[config.mk]
export PLATFORM = asap7
export DESIGN_NAME = lifting_53_mac
export DESIGN_NICKNAME = d
export VERILOG_FILES = /design/src/rtl/lifting_53_mac.sv
export SDC_FILE = /design/constraint.sdc
export NUM_CORES = 1
export LEC_CHECK = 0
export BUFFER_PORTS_ARGS = -buffer_cell BUFx2_ASAP7_75t_R
export CAP_MARGIN = 25
export CORE_ASPECT_RATIO = 0.9
export CORE_MARGIN = 1.5
export CORE_UTILIZATION = 46
export CORNER = BC
export DETAILED_ROUTE_END_ITERATION = 10
export GPL_TIMING_DRIVEN = 0
export PLACE_DENSITY = 0.67
export SLEW_MARGIN = 25
export SYNTH_ARGS = -nofsm -noshare
export SYNTH_HDL_FRONTEND = slang
export SYNTH_SLANG_ARGS = --single-unit
[constraint.sdc]
# times in ps, capacitances in fF
create_clock -name clk -period 820 [get_ports clk]
set_input_delay 164 -clock clk [delete_from_list [all_inputs] [get_ports clk]]
set_output_delay 164 -clock clk [all_outputs]
set_load 5 [all_outputs]
[src/rtl/lifting_53_mac.sv]
// LeGall 5/3 integer lifting stage for the 2D DWT datapath.
// Takes one even/odd sample pair per accepted cycle along a row or column and
// returns the matching {approx, detail} pair one pair later. Symmetric extension
// is applied at both line ends. The final pair of a line is flushed from the
// stored registers with no further input.
//
// Handshake: there is no ready. A pair is consumed on every cycle i_valid is high.
// o_valid is a one-cycle pulse per emitted pair. o_pair and the pointers hold
// their last value while o_valid is low.
module lifting_53_mac #(
  parameter int WIDTH   = 256,
  parameter int HEIGHT  = 256,
  parameter int MIN_LEN = 4,
  localparam int PTR_W  = $clog2(WIDTH)
) (
  input  logic             clk,
  input  logic             rst,
  input  logic             i_valid,
  input  logic [15:0]      i_pair,
  input  logic [PTR_W-1:0] i_pixel_pointer,
  input  logic [PTR_W-1:0] i_row_column_pointer,
  input  logic [PTR_W:0]   i_line_len,
  output logic             o_valid,
  output logic [15:0]      o_pair,
  output logic [PTR_W-1:0] o_pixel_pointer,
  output logic [PTR_W-1:0] o_row_column_pointer,
  output logic             o_err,
  output logic [1:0]       o_dbg_state
);

  localparam int LEN_W = PTR_W + 1;

  // A column pass reuses the row pointer range, so HEIGHT must fit inside WIDTH.
  if (WIDTH < HEIGHT) begin : g_cfg_check
    $error("lifting_53_mac: WIDTH must be >= HEIGHT");
  end

  typedef enum logic [1:0] {
    S_IDLE  = 2'd0,
    S_RUN   = 2'd1,
    S_FLUSH = 2'd2
  } state_t;

  state_t             state_q;
  logic [7:0]         e_q;        // stored even sample x[2k]
  logic [7:0]         o_q;        // stored odd sample x[2k+1]
  logic signed [11:0] d_prev_q;   // unclamped d of the previous pair
  logic               first_q;    // stored pair is pair 0, so d[-1] mirrors d[0]
  logic [PTR_W-1:0]   ptr_q;
  logic [PTR_W-1:0]   row_q;
  logic [LEN_W-1:0]   len_q;

  logic               valid_q;
  logic [15:0]        pair_q;
  logic [PTR_W-1:0]   out_ptr_q;
  logic [PTR_W-1:0]   out_row_q;
  logic               err_q;

  // Saturate a signed intermediate into the unsigned 8-bit output range.
  function automatic logic [7:0] clamp8(input logic signed [11:0] v);
    if (v < 0) begin
      clamp8 = 8'd0;
    end else if (v > 12'sd255) begin
      clamp8 = 8'd255;
    end else begin
      clamp8 = v[7:0];
    end
  endfunction

  logic signed [11:0] e_cur, o_cur, e_nxt, sum_e, d_new, d_left, s_acc, s_new, d_off;
  logic [15:0]        res_pair;
  logic               start_ok;
  logic               ptr_next;
  logic               ptr_last;

  // Lifting arithmetic for the stored pair. The right neighbour comes from the
  // incoming pair, or mirrors the stored even sample when flushing the line end.
  always_comb begin
    e_cur    = $signed({4'd0, e_q});
    o_cur    = $signed({4'd0, o_q});
    e_nxt    = (state_q == S_FLUSH) ? e_cur : $signed({4'd0, i_pair[15:8]});
    sum_e    = e_cur + e_nxt;
    d_new    = o_cur - (sum_e >>> 1);
    d_left   = first_q ? d_new : d_prev_q;
    s_acc    = d_left + d_new + 12'sd2;
    s_new    = e_cur + (s_acc >>> 2);
    d_off    = d_new + 12'sd128;
    res_pair = {clamp8(s_new), clamp8(d_off)};
    start_ok = (i_pixel_pointer == '0) && (i_line_len >= LEN_W'(MIN_LEN)) && !i_line_len[0];
    ptr_next = (i_pixel_pointer == ptr_q + PTR_W'(2));
    ptr_last = ({1'b0, i_pixel_pointer} == len_q - LEN_W'(2));
  end

  // Line sequencer: stores the newest pair, emits the previous one, and flushes
  // the last pair of a line while already accepting the next line's first pair.
  always_ff @(posedge clk) begin
    if (rst) begin
      state_q   <= S_IDLE;
      e_q       <= '0;
      o_q       <= '0;
      d_prev_q  <= '0;
      first_q   <= 1'b0;
      ptr_q     <= '0;
      row_q     <= '0;
      len_q     <= '0;
      valid_q   <= 1'b0;
      pair_q    <= '0;
      out_ptr_q <= '0;
      out_row_q <= '0;
      err_q     <= 1'b0;
    end else begin
      valid_q <= 1'b0;
      case (state_q)
        S_IDLE: begin
          if (i_valid) begin
            if (start_ok) begin
              e_q     <= i_pair[15:8];
              o_q     <= i_pair[7:0];
              ptr_q   <= '0;
              row_q   <= i_row_column_pointer;
              len_q   <= i_line_len;
              first_q <= 1'b1;
              state_q <= S_RUN;
            end else begin
              err_q <= 1'b1;
            end
          end
        end
        S_RUN: begin
          if (i_valid) begin
            if (i_pixel_pointer == '0) begin
              // A restart abandons the pending line without emitting it.
              err_q <= 1'b1;
              if (start_ok) begin
                e_q     <= i_pair[15:8];
                o_q     <= i_pair[7:0];
                ptr_q   <= '0;
                row_q   <= i_row_column_pointer;
                len_q   <= i_line_len;
                first_q <= 1'b1;
                state_q <= S_RUN;
              end else begin
                state_q <= S_IDLE;
              end
            end else if (ptr_next) begin
              valid_q   <= 1'b1;
              pair_q    <= res_pair;
              out_ptr_q <= ptr_q;
              out_row_q <= row_q;
              d_prev_q  <= d_new;
              first_q   <= 1'b0;
              e_q       <= i_pair[15:8];
              o_q       <= i_pair[7:0];
              ptr_q     <= i_pixel_pointer;
              if (ptr_last) begin
                state_q <= S_FLUSH;
              end
            end else begin
              err_q <= 1'b1;
            end
          end
        end
        S_FLUSH: begin
          valid_q   <= 1'b1;
          pair_q    <= res_pair;
          out_ptr_q <= ptr_q;
          out_row_q <= row_q;
          if (i_valid && start_ok) begin
            e_q     <= i_pair[15:8];
            o_q     <= i_pair[7:0];
            ptr_q   <= '0;
            row_q   <= i_row_column_pointer;
            len_q   <= i_line_len;
            first_q <= 1'b1;
            state_q <= S_RUN;
          end else begin
            if (i_valid) begin
              err_q <= 1'b1;
            end
            state_q <= S_IDLE;
          end
        end
        default: state_q <= S_IDLE;
      endcase
    end
  end

  assign o_valid              = valid_q;
  assign o_pair               = pair_q;
  assign o_pixel_pointer      = out_ptr_q;
  assign o_row_column_pointer = out_row_q;
  assign o_err                = err_q;
  assign o_dbg_state          = state_q;

endmodule

After elaboration in Yosys (flattened, before gate mapping) --
Index checks and enable logic that the tools add are counted.
Storage, ports and cells: bits in registers 87, latch bits 0, memory bits (writable) 0, bits in read-only memories 0, output and inout bits 36, logic and storage cells 137, memories 0
Cells by class: add/subtract/negate cells 8, $mul 0, divide/modulo/power cells 0, magnitude comparators 5, equal/unequal tests 17, shift operators 0, mux-type cells 79, bitwise gates (word level) 1, reduce and logical (&&, ||, !) cells 14
Operator list (number):
- $mux 8 | 34
- $pmux 8 s3 | 4
- $mux 16 | 3
- $mux 9 | 5
- $pmux 16 s2 | 1
- $pmux 8 s2 | 2
- $pmux 9 s3 | 1
- $mux 1 | 18
- $ne 2x2->1 const B | 9
- $reduce_and 5->1 | 3
- $add 12x3->12 const B | 1
- $add 12x9->12 | 1
- $mux 12 | 1
- $mux 2 | 6
- $add 9x10->11 | 1
- $gt 11x9->1 const B | 1
- $lt 11x1->1 const B | 1
- $add 9x9->10 const B | 1
- $gt 10x9->1 const B | 1
- $lt 10x1->1 const B | 1
- $add 8x8->9 | 1
- $eq 8x9->1 | 1
- $ge 9x3->1 const B | 1
- $ne 3x3->1 const B | 3
- 19 further kinds | 23

Longest topological paths before layout --
Gate-level depths: netlist (run 1).
depth in word-level cells 15, mapped depth 28, mapped depth without buffers 27

Least setup slack after synthesis (run 1) --
Ideal clock, no wire load.
path type in2reg, start point in i_pair[9], end point reg pair_q[14] (netlist: o_pair[14]), arrival 732.1 ps, data required time 804.9 ps, setup slack 72.7 ps, cell stages on the path 25, path through AO21x1 FAx1 INVx1 NAND2x1 FAx1 INVx1 FAx1 XOR2x2 AND2x2 FAx1 INVx1 FAx1 INVx1 FAx1 INVx1 FAx1 FAx1 INVx1 MAJx2 INVx1 MAJx2 AO22x1 OA21x2 AND2x2 OA31x2
Between the ends: longest elaborated chain between the ends 14
RTL lines:
- start, declared | RTL line 19 | input logic [15:0] i_pair,
- $mux 8 * | RTL line 81 | e_nxt = (state_q == S_FLUSH) ? e_cur : $signed({4'd0, i_pair[15:8]});
- $add 8x8->9 * | RTL line 82 | sum_e = e_cur + e_nxt;
- $sub 8x8->9 * | RTL line 83 | d_new = o_cur - (sum_e >>> 1);
- $mux 12 | RTL line 84 | d_left = first_q ? d_new : d_prev_q;
- $add 12x9->12 * | RTL line 85 | s_acc = d_left + d_new + 12'sd2;
- $add 12x3->12 * | RTL line 85
- $add 9x10->11 * | RTL line 86 | s_new = e_cur + (s_acc >>> 2);
- $gt 11x9->1 | RTL line 63 | end else if (v > 12'sd255) begin
- $mux 8 | RTL line 63
- $mux 8 * | RTL line 61 | if (v < 0) begin
- $mux 16 | RTL line 145 | end else if (ptr_next) begin
- $mux 16 | RTL line 131 | if (i_pixel_pointer == '0) begin
- $mux 16 | RTL line 130 | if (i_valid) begin
- $pmux 16 s2 * | RTL line 113 | case (state_q)
- end signal, assigned | RTL line 147 | pair_q <= res_pair;
- end signal, assigned | RTL line 165 | pair_q <= res_pair;
- end, declared | RTL line 54 | logic [15:0] pair_q;
Every way passes the cells marked *; elsewhere a longest branch is shown, timed or not. The select of a mux whose other input is x is not followed. A chain may end at the register's enable or synchronous reset.

Worst setup path in the final report (run 1) --
Same ends and word-level chain as after synthesis.

==> results of run 1 <==
registers in the layout, summed over array words and instances (netlist names):
signal / flops
o_pair: 16
d_prev_q: 9
len_q: 9
e_q: 8
o_pixel_pointer: 8
o_q: 8
o_row_column_pointer: 8
ptr_q: 8
row_q: 8
o_dbg_state: 2
first_q: 1
o_err: 1
o_valid: 1
worst reg2reg max path: cells and delay by family, from the launching register on:
| kind | cells | stage delay, ps |
|---|---|---|
| fa+ha+maj | 10 | 354 |
| buf+inv | 9 | 156 |
| compound gates | 4 | 85 |
| simple gates | 4 | 81 |
| xor+xnor | 1 | 47 |
| flops | 1 | 47 |
logic make-up after synthesis:
logic type	after synthesis
compound gates	229
xor+xnor	50
fa+ha+maj	22
buf+inv	135
flops	87
simple gates	208
area by class of cell:
cell class	count	area share [%]
inverters	96	4.187
clock buffers	10	1.325
flip-flops and latches	87	24.78
well taps	96	2.735
clock inverters	6	1.752
repair buffers	74	5.270
plain buffers	39	3.091
multi-input cells	509	56.86
report_power, final:
part           switching, mW  internal [mW]
Sequential          0.000215          0.159
Clock                 0.0720         0.0512
Combinational         0.0239         0.0218
layer usage:
| layer | GRT usage (%) | routed length (um) |
|---|---|---|
| M7 | 0 | 0 |
| M6 | 0 | 0 |
| M5 | 2.050 | 54 |
| M4 | 2.683 | 205 |
| M3 | 16.37 | 947 |
| M2 | 20.60 | 864 |
cells in the final DEF (no fill, tap or decap), types with 7 or more instances in the layout:
master / count
AND2x2: 37
AND3x1: 31
AND4x1: 11
AO21x1: 46
AO221x1: 7
AO22x1: 7
AO32x1: 11
AOI21x1: 7
BUFx2: 107
BUFx4: 9
DFFHQNx1: 87
FAx1: 11
INVx1: 94
MAJx2: 11
NAND2x1: 65
NOR2x1: 21
OA211x2: 79
OA21x2: 27
OAI21x1: 12
OR2x2: 7
OR3x1: 17
OR4x1: 8
XNOR2x2: 26
XOR2x2: 21
final timing paths:
kind                  startpoint          to  slack, ps  cells past startpoint
setup / recovery       i_pair[9]  o_pair[14]         40                     26
hold / removal             o_err       o_err         37                      1
setup reg to reg  o_dbg_state[1]  o_pair[14]         44                     28
hold reg to reg            o_err       o_err         37                      1
==> flow_metrics.py, run 1 <==
metrics = {
    "logic_synthesis": {
        "synthAdderAreaFrac_pct": 4.053,
        "synth_area_um2": 91.02,
        "synth-seq-cells": 87,
        "synth_top_cell_area_share_pct": 27.87,
        "ys.flop_type": "DFFHQNx1",
        "yosys.area.top_type": "DFFHQNx1",
        "ys_warn_count": 1,
        "ys_async_sr_fraction_pct": 0,
        "synthXorXnorAreaFrac_pct": 8.858,
        "synth_nets": 786,
        "yosysSeqAreaShare_pct": 27.87,
        "synth-simple-area-share_pct": 21.10,
        "yosysMostFrequentCell": "INVx1",
        "synthCells": 731,
        "synth_comb_area_leader": "compound AO/OA/AOI/OAI gates",
        "synth_commonest_cells": "INVx1 (94), DFFHQNx1 (87), OA211x2 (79), NAND2x1 (65), AO21x1 (46)",
        "synth_area_leaders": "DFFHQNx1 (28%), OA211x2 (10%), NAND2x1 (6.2%)",
        "synth_cell_types": 47,
        "synth_compound_area_share_pct": 29.94,
        "avgSynthCellArea_um2": 0.1245,
    },
    "floorplanning": {
        "ioPinCount": 80,
        "row_count": 48,
        "die-width_um": 17.83,
        "dieArea_um2": 291.4,
        "initial_utilization_pct": 47.47,
        "die_h_um": 16.34,
        "core-area_um2": 191.8,
    },
    "route": {
        "ant_nets": 0,
        "drtIter0Drc": 109,
        "routed_wl_um": 2072,
        "routed_via_density": 7.684,
        "wire_per_inst_um": 2.260,
        "vias": 7046,
        "drcViolationCount": 0,
        "dr.pass1.iters": 4,
    },
    "cts": {
        "cts_buffers": 9,
        "holdBufCountCts": 0,
        "htree_levels": 3,
        "clk_pin_slew_ps": 22,
        "numClockSinks": 87,
        "clock_latency_ps": 52,
        "cts.repair.resized": 0,
        "cts_setup_buffers": 0,
        "clk_path_buf_depth": 2,
        "clockRootBuffer": "BUFx4",
        "cts_tree": "done",
    },
    "critical_path": {
        "cp_top_family": "adder cells",
        "slowest_delay_ps": 103,
        "cp-end-kind": "register",
        "crit_required_ps": 862,
        "cp.arrival_ps": 823,
        "path_class": "in2reg",
        "worstPathMaxFanout": 5,
        "start_kind": "input pin",
        "cp_num_buf_inv": 8,
        "cp_common_cell": "FAx1",
        "slowest_stage": "FAx1",
    },
    "pwr": {
        "peakVddDrop_mv": 1.214,
        "p_leak_nw": 72.85,
        "powerDensity_mw_per_mm2": 3205,
        "total_power_mw": 0.3281,
    },
    "placed_design": {
        "dp_hpwl_um": 1686,
        "dp_cells": 901,
        "numPortBuffers": 74,
        "pre_cts_slack_ps": -16.80,
        "dpl_cell_area_um2": 99.22,
        "place_congestion": 0.5826,
    },
    "finish": {
        "drive_above_1_share_pct": 43.73,
        "nNetsFinal": 871,
        "multiInputGateArea_um2": 58.20,
        "syn_to_final_growth_pct": 12.46,
        "stdcell_count": 917,
        "fillers": 1015,
        "insertedDiodeCount": 0,
        "regArea_um2": 25.37,
        "final_util_pct": 53.38,
        "fin_area_um2": 102.4,
    },
    "sta": {
        "worst_slack_ps": 39.59,
        "rsz0062_at_grt": "false",
        "holdWs_ps": 36.88,
        "max_freq_ghz": 1.281,
        "post-route-period-util_pct": 95.17,
        "finalSetupTns_ps": 0,
        "skew_ps": 4.222,
        "period_minus_slack_ps": 780.4,
        "relSlewSlack_pct": 54.55,
        "setup_viol": 0,
        "finalMaxSlewViolations": 0,
        "finalHoldViolCount": 0,
        "worst_pin_slew_ps": 145.5,
    },
    "global_routing": {
        "grt_max_degree": 19,
        "grt_pass1_wl_um": 3238,
        "grt_usage_pct": 8.577,
        "gr-total-overflow": 0,
        "grt_pass1_vias": 6396,
    },
    "status": {
        "status": "finished, final reports clean",
    },
    "hold_path": {
        "hold_class": "reg2reg",
    },
    "flow_run": {
        "cap_violations": 0,
    },
}
Power figures use the tool's default switching activity.
==> inputs of run 2 (changes only) <==
--- a/config.mk
+++ b/config.mk
@@ -13,7 +13,7 @@
 export CORNER = BC
 export DETAILED_ROUTE_END_ITERATION = 10
 export GPL_TIMING_DRIVEN = 0
-export PLACE_DENSITY = 0.67
+export PLACE_DENSITY = 0.77
 export SLEW_MARGIN = 25
 export SYNTH_ARGS = -nofsm -noshare
 export SYNTH_HDL_FRONTEND = slang
==> flow_metrics.py, run 2 (synthesis gave the netlist of run 1 again) <==
metrics = {
    "global_routing": {
        "grt_use_m4_pct": 2.472,
        "grt_usage_pct": 8.415,
        "top_usage_layer": "M2",
        "gr-total-overflow": 0,
        "grt_pass1_wl_um": 3164,
        "grt_max_degree": 19,
        "gr-usage-m2_pct": 21.72,
        "m3_usage_pct": 14.77,
        "grt_pass1_vias": 6123,
    },
    "pwr": {
        "peakVddDrop_mv": 1.504,
        "powerDensity_mw_per_mm2": 3208,
        "p_leak_nw": 72.87,
        "total_power_mw": 0.3276,
    },
    "hold_path": {
        "hold_class": "reg2reg",
        "holdCritStartpoint": "o_err",
        "holdPathStages": 1,
        "holdPathEnd": "o_err",
    },
    "critical_path": {
        "r2r-start": "o_dbg_state[1]",
        "crit_required_ps": 863,
        "path_class": "in2reg",
        "cp.arrival_ps": 829,
        "cp_top_family": "adder cells",
        "slowest_stage": "FAx1",
        "slowest_delay_ps": 106,
        "startpoint": "i_pair[9]",
        "cp_common_cell": "FAx1",
        "reg2reg_depth": 28,
        "start_kind": "input pin",
        "reg2reg_to": "o_pair[14]",
        "cp-end-kind": "register",
        "cp_num_buf_inv": 8,
        "rrSetupSlack_ps": 37,
        "worstPathMaxFanout": 5,
    },
    "sta": {
        "worst_pin_slew_ps": 154.1,
        "worst_slack_ps": 33.87,
        "max_freq_ghz": 1.272,
        "relSlewSlack_pct": 51.84,
        "setup_viol": 0,
        "skew_ps": 3.703,
        "rsz0062_at_grt": "false",
        "finalMaxSlewViolations": 0,
        "period_minus_slack_ps": 786.1,
        "post-route-period-util_pct": 95.87,
        "finalHoldViolCount": 0,
        "holdWs_ps": 37.41,
    },
    "cts": {
        "clk_path_buf_depth": 2,
        "clk_pin_slew_ps": 23,
        "holdBufCountCts": 0,
        "cts_buffers": 9,
        "htree_levels": 3,
        "cts.repair.resized": 0,
        "cts_tree": "done",
        "clockRootBuffer": "BUFx4",
        "numClockSinks": 87,
        "cts_setup_buffers": 0,
        "clock_latency_ps": 51,
    },
    "placed_design": {
        "place_congestion": 0.5691,
        "numPortBuffers": 74,
        "dp_hpwl_um": 1610,
        "pre_cts_slack_ps": -18.83,
    },
    "route": {
        "wire_per_inst_um": 2.239,
        "ant_nets": 0,
        "drcViolationCount": 0,
        "dr.pass1.iters": 4,
        "drtIter0Drc": 198,
        "routed_via_density": 7.674,
        "routed_wl_um": 2053,
        "vias": 7037,
    },
    "finish": {
        "syn_to_final_growth_pct": 12.19,
        "layout_commonest_cell": "BUFx2",
        "largest_reg_flops": 16,
        "insertedDiodeCount": 0,
        "nNetsFinal": 871,
        "fillers": 1008,
        "drive_above_1_share_pct": 43.73,
        "most-common-layout-cells": "BUFx2 (107), INVx1 (94), DFFHQNx1 (87)",
    },
    "flow_run": {
        "cap_violations": 0,
    },
    "status": {
        "status": "finished, final reports clean",
    },
    "floorplanning": {
        "ioPinCount": 80,
        "initial_utilization_pct": 47.47,
        "dieArea_um2": 291.4,
        "die_h_um": 16.34,
        "row_count": 48,
        "die-width_um": 17.83,
        "core-area_um2": 191.8,
    },
}
-- run 2: cell types whose count changed in the layout (fill, tap and decap cells not counted) --
cell          before  now
INVx5              2    3
CKINVDCx10         0    1
CKINVDCx6p67       3    1
-- run 2: cell type report --
cell class	count	area, um^2	area share, %
sequential	87	25.37	24.84
timing repair buffer	74	5.395	5.283
inverter	96	4.287	4.198
multi-input combinational	509	58.20	57.00
clock buffer	10	1.356	1.328
tap	96	2.799	2.741
buffer	39	3.164	3.098
clock inverter	6	1.545	1.513
-- run 2: worst max path at each step --
stage            endpoint  cells past startpoint
3_3_place_gp   o_pair[14]                     26
6_report       o_pair[14]                     26
2_1_floorplan  o_pair[14]                     25
3_5_place_dp   o_pair[14]                     26
4_1_cts        o_pair[14]                     26
5_1_grt        o_pair[14]                     28
-- run 2: report_power, final --
part           total (mW)  internal, mW  switching (mW)  leakage (nW)
Clock               0.123        0.0512          0.0714          1.82
Sequential          0.159         0.159        0.000216          14.4
Combinational      0.0458        0.0218          0.0240          56.7
-- run 2: routing by layer --
layer  share of wire (%)  wire, um  up-vias
M1                     -         -     2707
M2                    43       883     3803
M3                    43       876      476
M4                    11       230       51
M5                   3.0        62        0
M6                     0         0        0
M7                     0         0        -
-- run 2: per-stage QoR --
stage | std cells | area (um^2) | util (%) | setup TNS, ps
after CTS | 917 | 102.1 | 53.25 | 0
after global placement | 901 | 99.22 | 51.74 | -41.84
after detailed placement | 901 | 99.22 | 51.74 | -109.6
final | 917 | 102.1 | 53.25 | 0
after global routing | 917 | 102.1 | 53.25 | 0
after floorplan | 731 | 91.02 | - | 0
==> inputs of run 3 (changes only) <==
--- a/config.mk
+++ b/config.mk
@@ -14,6 +14,8 @@
 export DETAILED_ROUTE_END_ITERATION = 10
 export GPL_TIMING_DRIVEN = 0
 export PLACE_DENSITY = 0.77
+export RECOVER_POWER = 100
+export SETUP_SLACK_MARGIN = 15.0
 export SLEW_MARGIN = 25
 export SYNTH_ARGS = -nofsm -noshare
 export SYNTH_HDL_FRONTEND = slang
==> flow_metrics.py, run 3 (synthesis gave the netlist of run 1 again) <==
metrics = {
    "floorplanning": {
        "die_h_um": 16.34,
        "core-area_um2": 191.8,
        "dieArea_um2": 291.4,
        "row_count": 48,
        "ioPinCount": 80,
        "initial_utilization_pct": 47.47,
        "die-width_um": 17.83,
    },
    "critical_path": {
        "cp_top_family": "adder cells",
        "crit_required_ps": 864,
        "path_class": "reg2reg",
        "cp-end-kind": "register",
        "start_kind": "register",
        "slowest_stage": "FAx1",
        "cp_num_buf_inv": 8,
        "cp.arrival_ps": 784,
        "slowest_delay_ps": 94,
        "cp_num_cells": 27,
        "reg2reg_depth": 27,
        "worstPathMaxFanout": 10,
    },
    "finish": {
        "most-common-layout-cells": "BUFx2 (109), INVx1 (95), DFFHQNx1 (87)",
        "insertedDiodeCount": 0,
        "drive_above_1_share_pct": 43.88,
        "layout_commonest_cell": "BUFx2",
        "regArea_um2": 25.37,
        "multiInputGateArea_um2": 58.20,
        "largest_reg_flops": 16,
        "syn_to_final_growth_pct": 12.45,
        "fillers": 1011,
        "fin_area_um2": 102.4,
        "nNetsFinal": 875,
        "stdcell_count": 921,
        "final_util_pct": 53.38,
    },
    "route": {
        "routed_via_density": 7.698,
        "vias": 7090,
        "routed_wl_um": 2061,
        "drtIter0Drc": 189,
        "wire_per_inst_um": 2.238,
        "m3_length_um": 879,
        "wl_m4_um": 242,
        "drcViolationCount": 0,
        "wl_m2_um": 874,
        "ant_nets": 0,
        "dr.pass1.iters": 4,
    },
    "global_routing": {
        "grt_pass1_vias": 6123,
        "grt_usage_pct": 8.415,
        "gr-total-overflow": 0,
        "grt_pass1_wl_um": 3164,
        "grt_max_degree": 19,
    },
    "hold_path": {
        "hold_class": "reg2reg",
        "holdPathStages": 1,
    },
    "cts": {
        "numClockSinks": 87,
        "cts_tree": "done",
        "clk_path_buf_depth": 2,
        "clockRootBuffer": "BUFx4",
        "clock_latency_ps": 52,
        "cts_buffers": 9,
        "clk_pin_slew_ps": 23,
        "htree_levels": 3,
    },
    "status": {
        "status": "finished, final reports clean",
    },
    "flow_run": {
        "cap_violations": 0,
    },
    "sta": {
        "max_freq_ghz": 1.351,
        "post-route-period-util_pct": 90.24,
        "worst_pin_slew_ps": 133.7,
        "finalMaxSlewViolations": 0,
        "rsz0062_at_grt": "false",
        "setup_viol": 0,
        "finalHoldViolCount": 0,
        "relSlewSlack_pct": 58.23,
        "period_minus_slack_ps": 740.0,
        "worst_slack_ps": 80.03,
        "skew_ps": 4.055,
    },
    "placed_design": {
        "dp_cells": 901,
        "dp_hpwl_um": 1610,
        "place_congestion": 0.5691,
        "dpl_cell_area_um2": 99.22,
        "pre_cts_slack_ps": -18.83,
        "numPortBuffers": 74,
    },
    "pwr": {
        "peakVddDrop_mv": 1.513,
        "powerDensity_mw_per_mm2": 3218,
        "p_leak_nw": 72.86,
    },
}
run 3: cell count changes in the layout (fill, tap and decap cells not counted), sizes merged:
cell	before	now
BUF	123	127
run 3: worst paths after layout:
| path | from | end | slack, ps |
|---|---|---|---|
| hold / removal | o_err | o_err | 37 |
| setup reg to reg | o_dbg_state[1] | o_pair[14] | 80 |
| hold reg to reg | o_err | o_err | 37 |
| setup / recovery | o_dbg_state[1] | o_pair[14] | 80 |
run 3: metal layers:
metal	vias to the layer above	part of all wire, %	track usage [%]
M7	-	0	0
M6	0	0	0
M4	53	12	2.472
M5	0	3.1	2.175
M1	2715	-	-
M2	3874	42	21.72
M3	448	43	14.77
run 3: final cells by class:
type                    instances  area share [%]
inverters                      96           4.160
repair buffers                 78           5.598
well taps                      96           2.735
flip-flops and latches         87           24.79
clock buffers                  10           1.325
multi-input cells             509           56.87
clock inverters                 6           1.510
plain buffers                  39           3.020
run 3: metrics by stage:
stage / TNS, ps / hold WS (ps) / total power [mW]
after floorplan: 0 / 35.34 / 0.2013
after CTS: 0 / 37.43 / 0.3285
after global routing: 0 / 38.38 / 0.3370
after detailed placement: -109.6 / 36.48 / 0.2112
final: 0 / 37.42 / 0.3293
after global placement: -41.84 / 36.38 / 0.2109
run 3: worst register-to-register path: cells and delay by family, from the launching register on:
kind | cells | stage delay, ps
and+or+nand+nor | 4 | 82
AOI/OAI and AO/OA | 5 | 100
DFF | 1 | 42
xor gates and xnor gates | 1 | 47
buffers and inverters | 8 | 139
adders and majority gates | 9 | 323
run 3: repair_timing:
action	4_1_cts	5_1_grt
hold buffers	0	0
setup endpoints to repair	0	1
resized for setup	0	0
setup buffers	0	4
run 3: power breakdown:
group | switching [mW] | total (mW) | internal [mW] | leakage (nW)
combinational | 0.0242 | 0.0470 | 0.0227 | 56.7
clock | 0.0721 | 0.123 | 0.0512 | 1.82
sequential | 0.000216 | 0.159 | 0.159 | 14.4
total | 0.0965 | 0.329 | 0.233 | 72.9
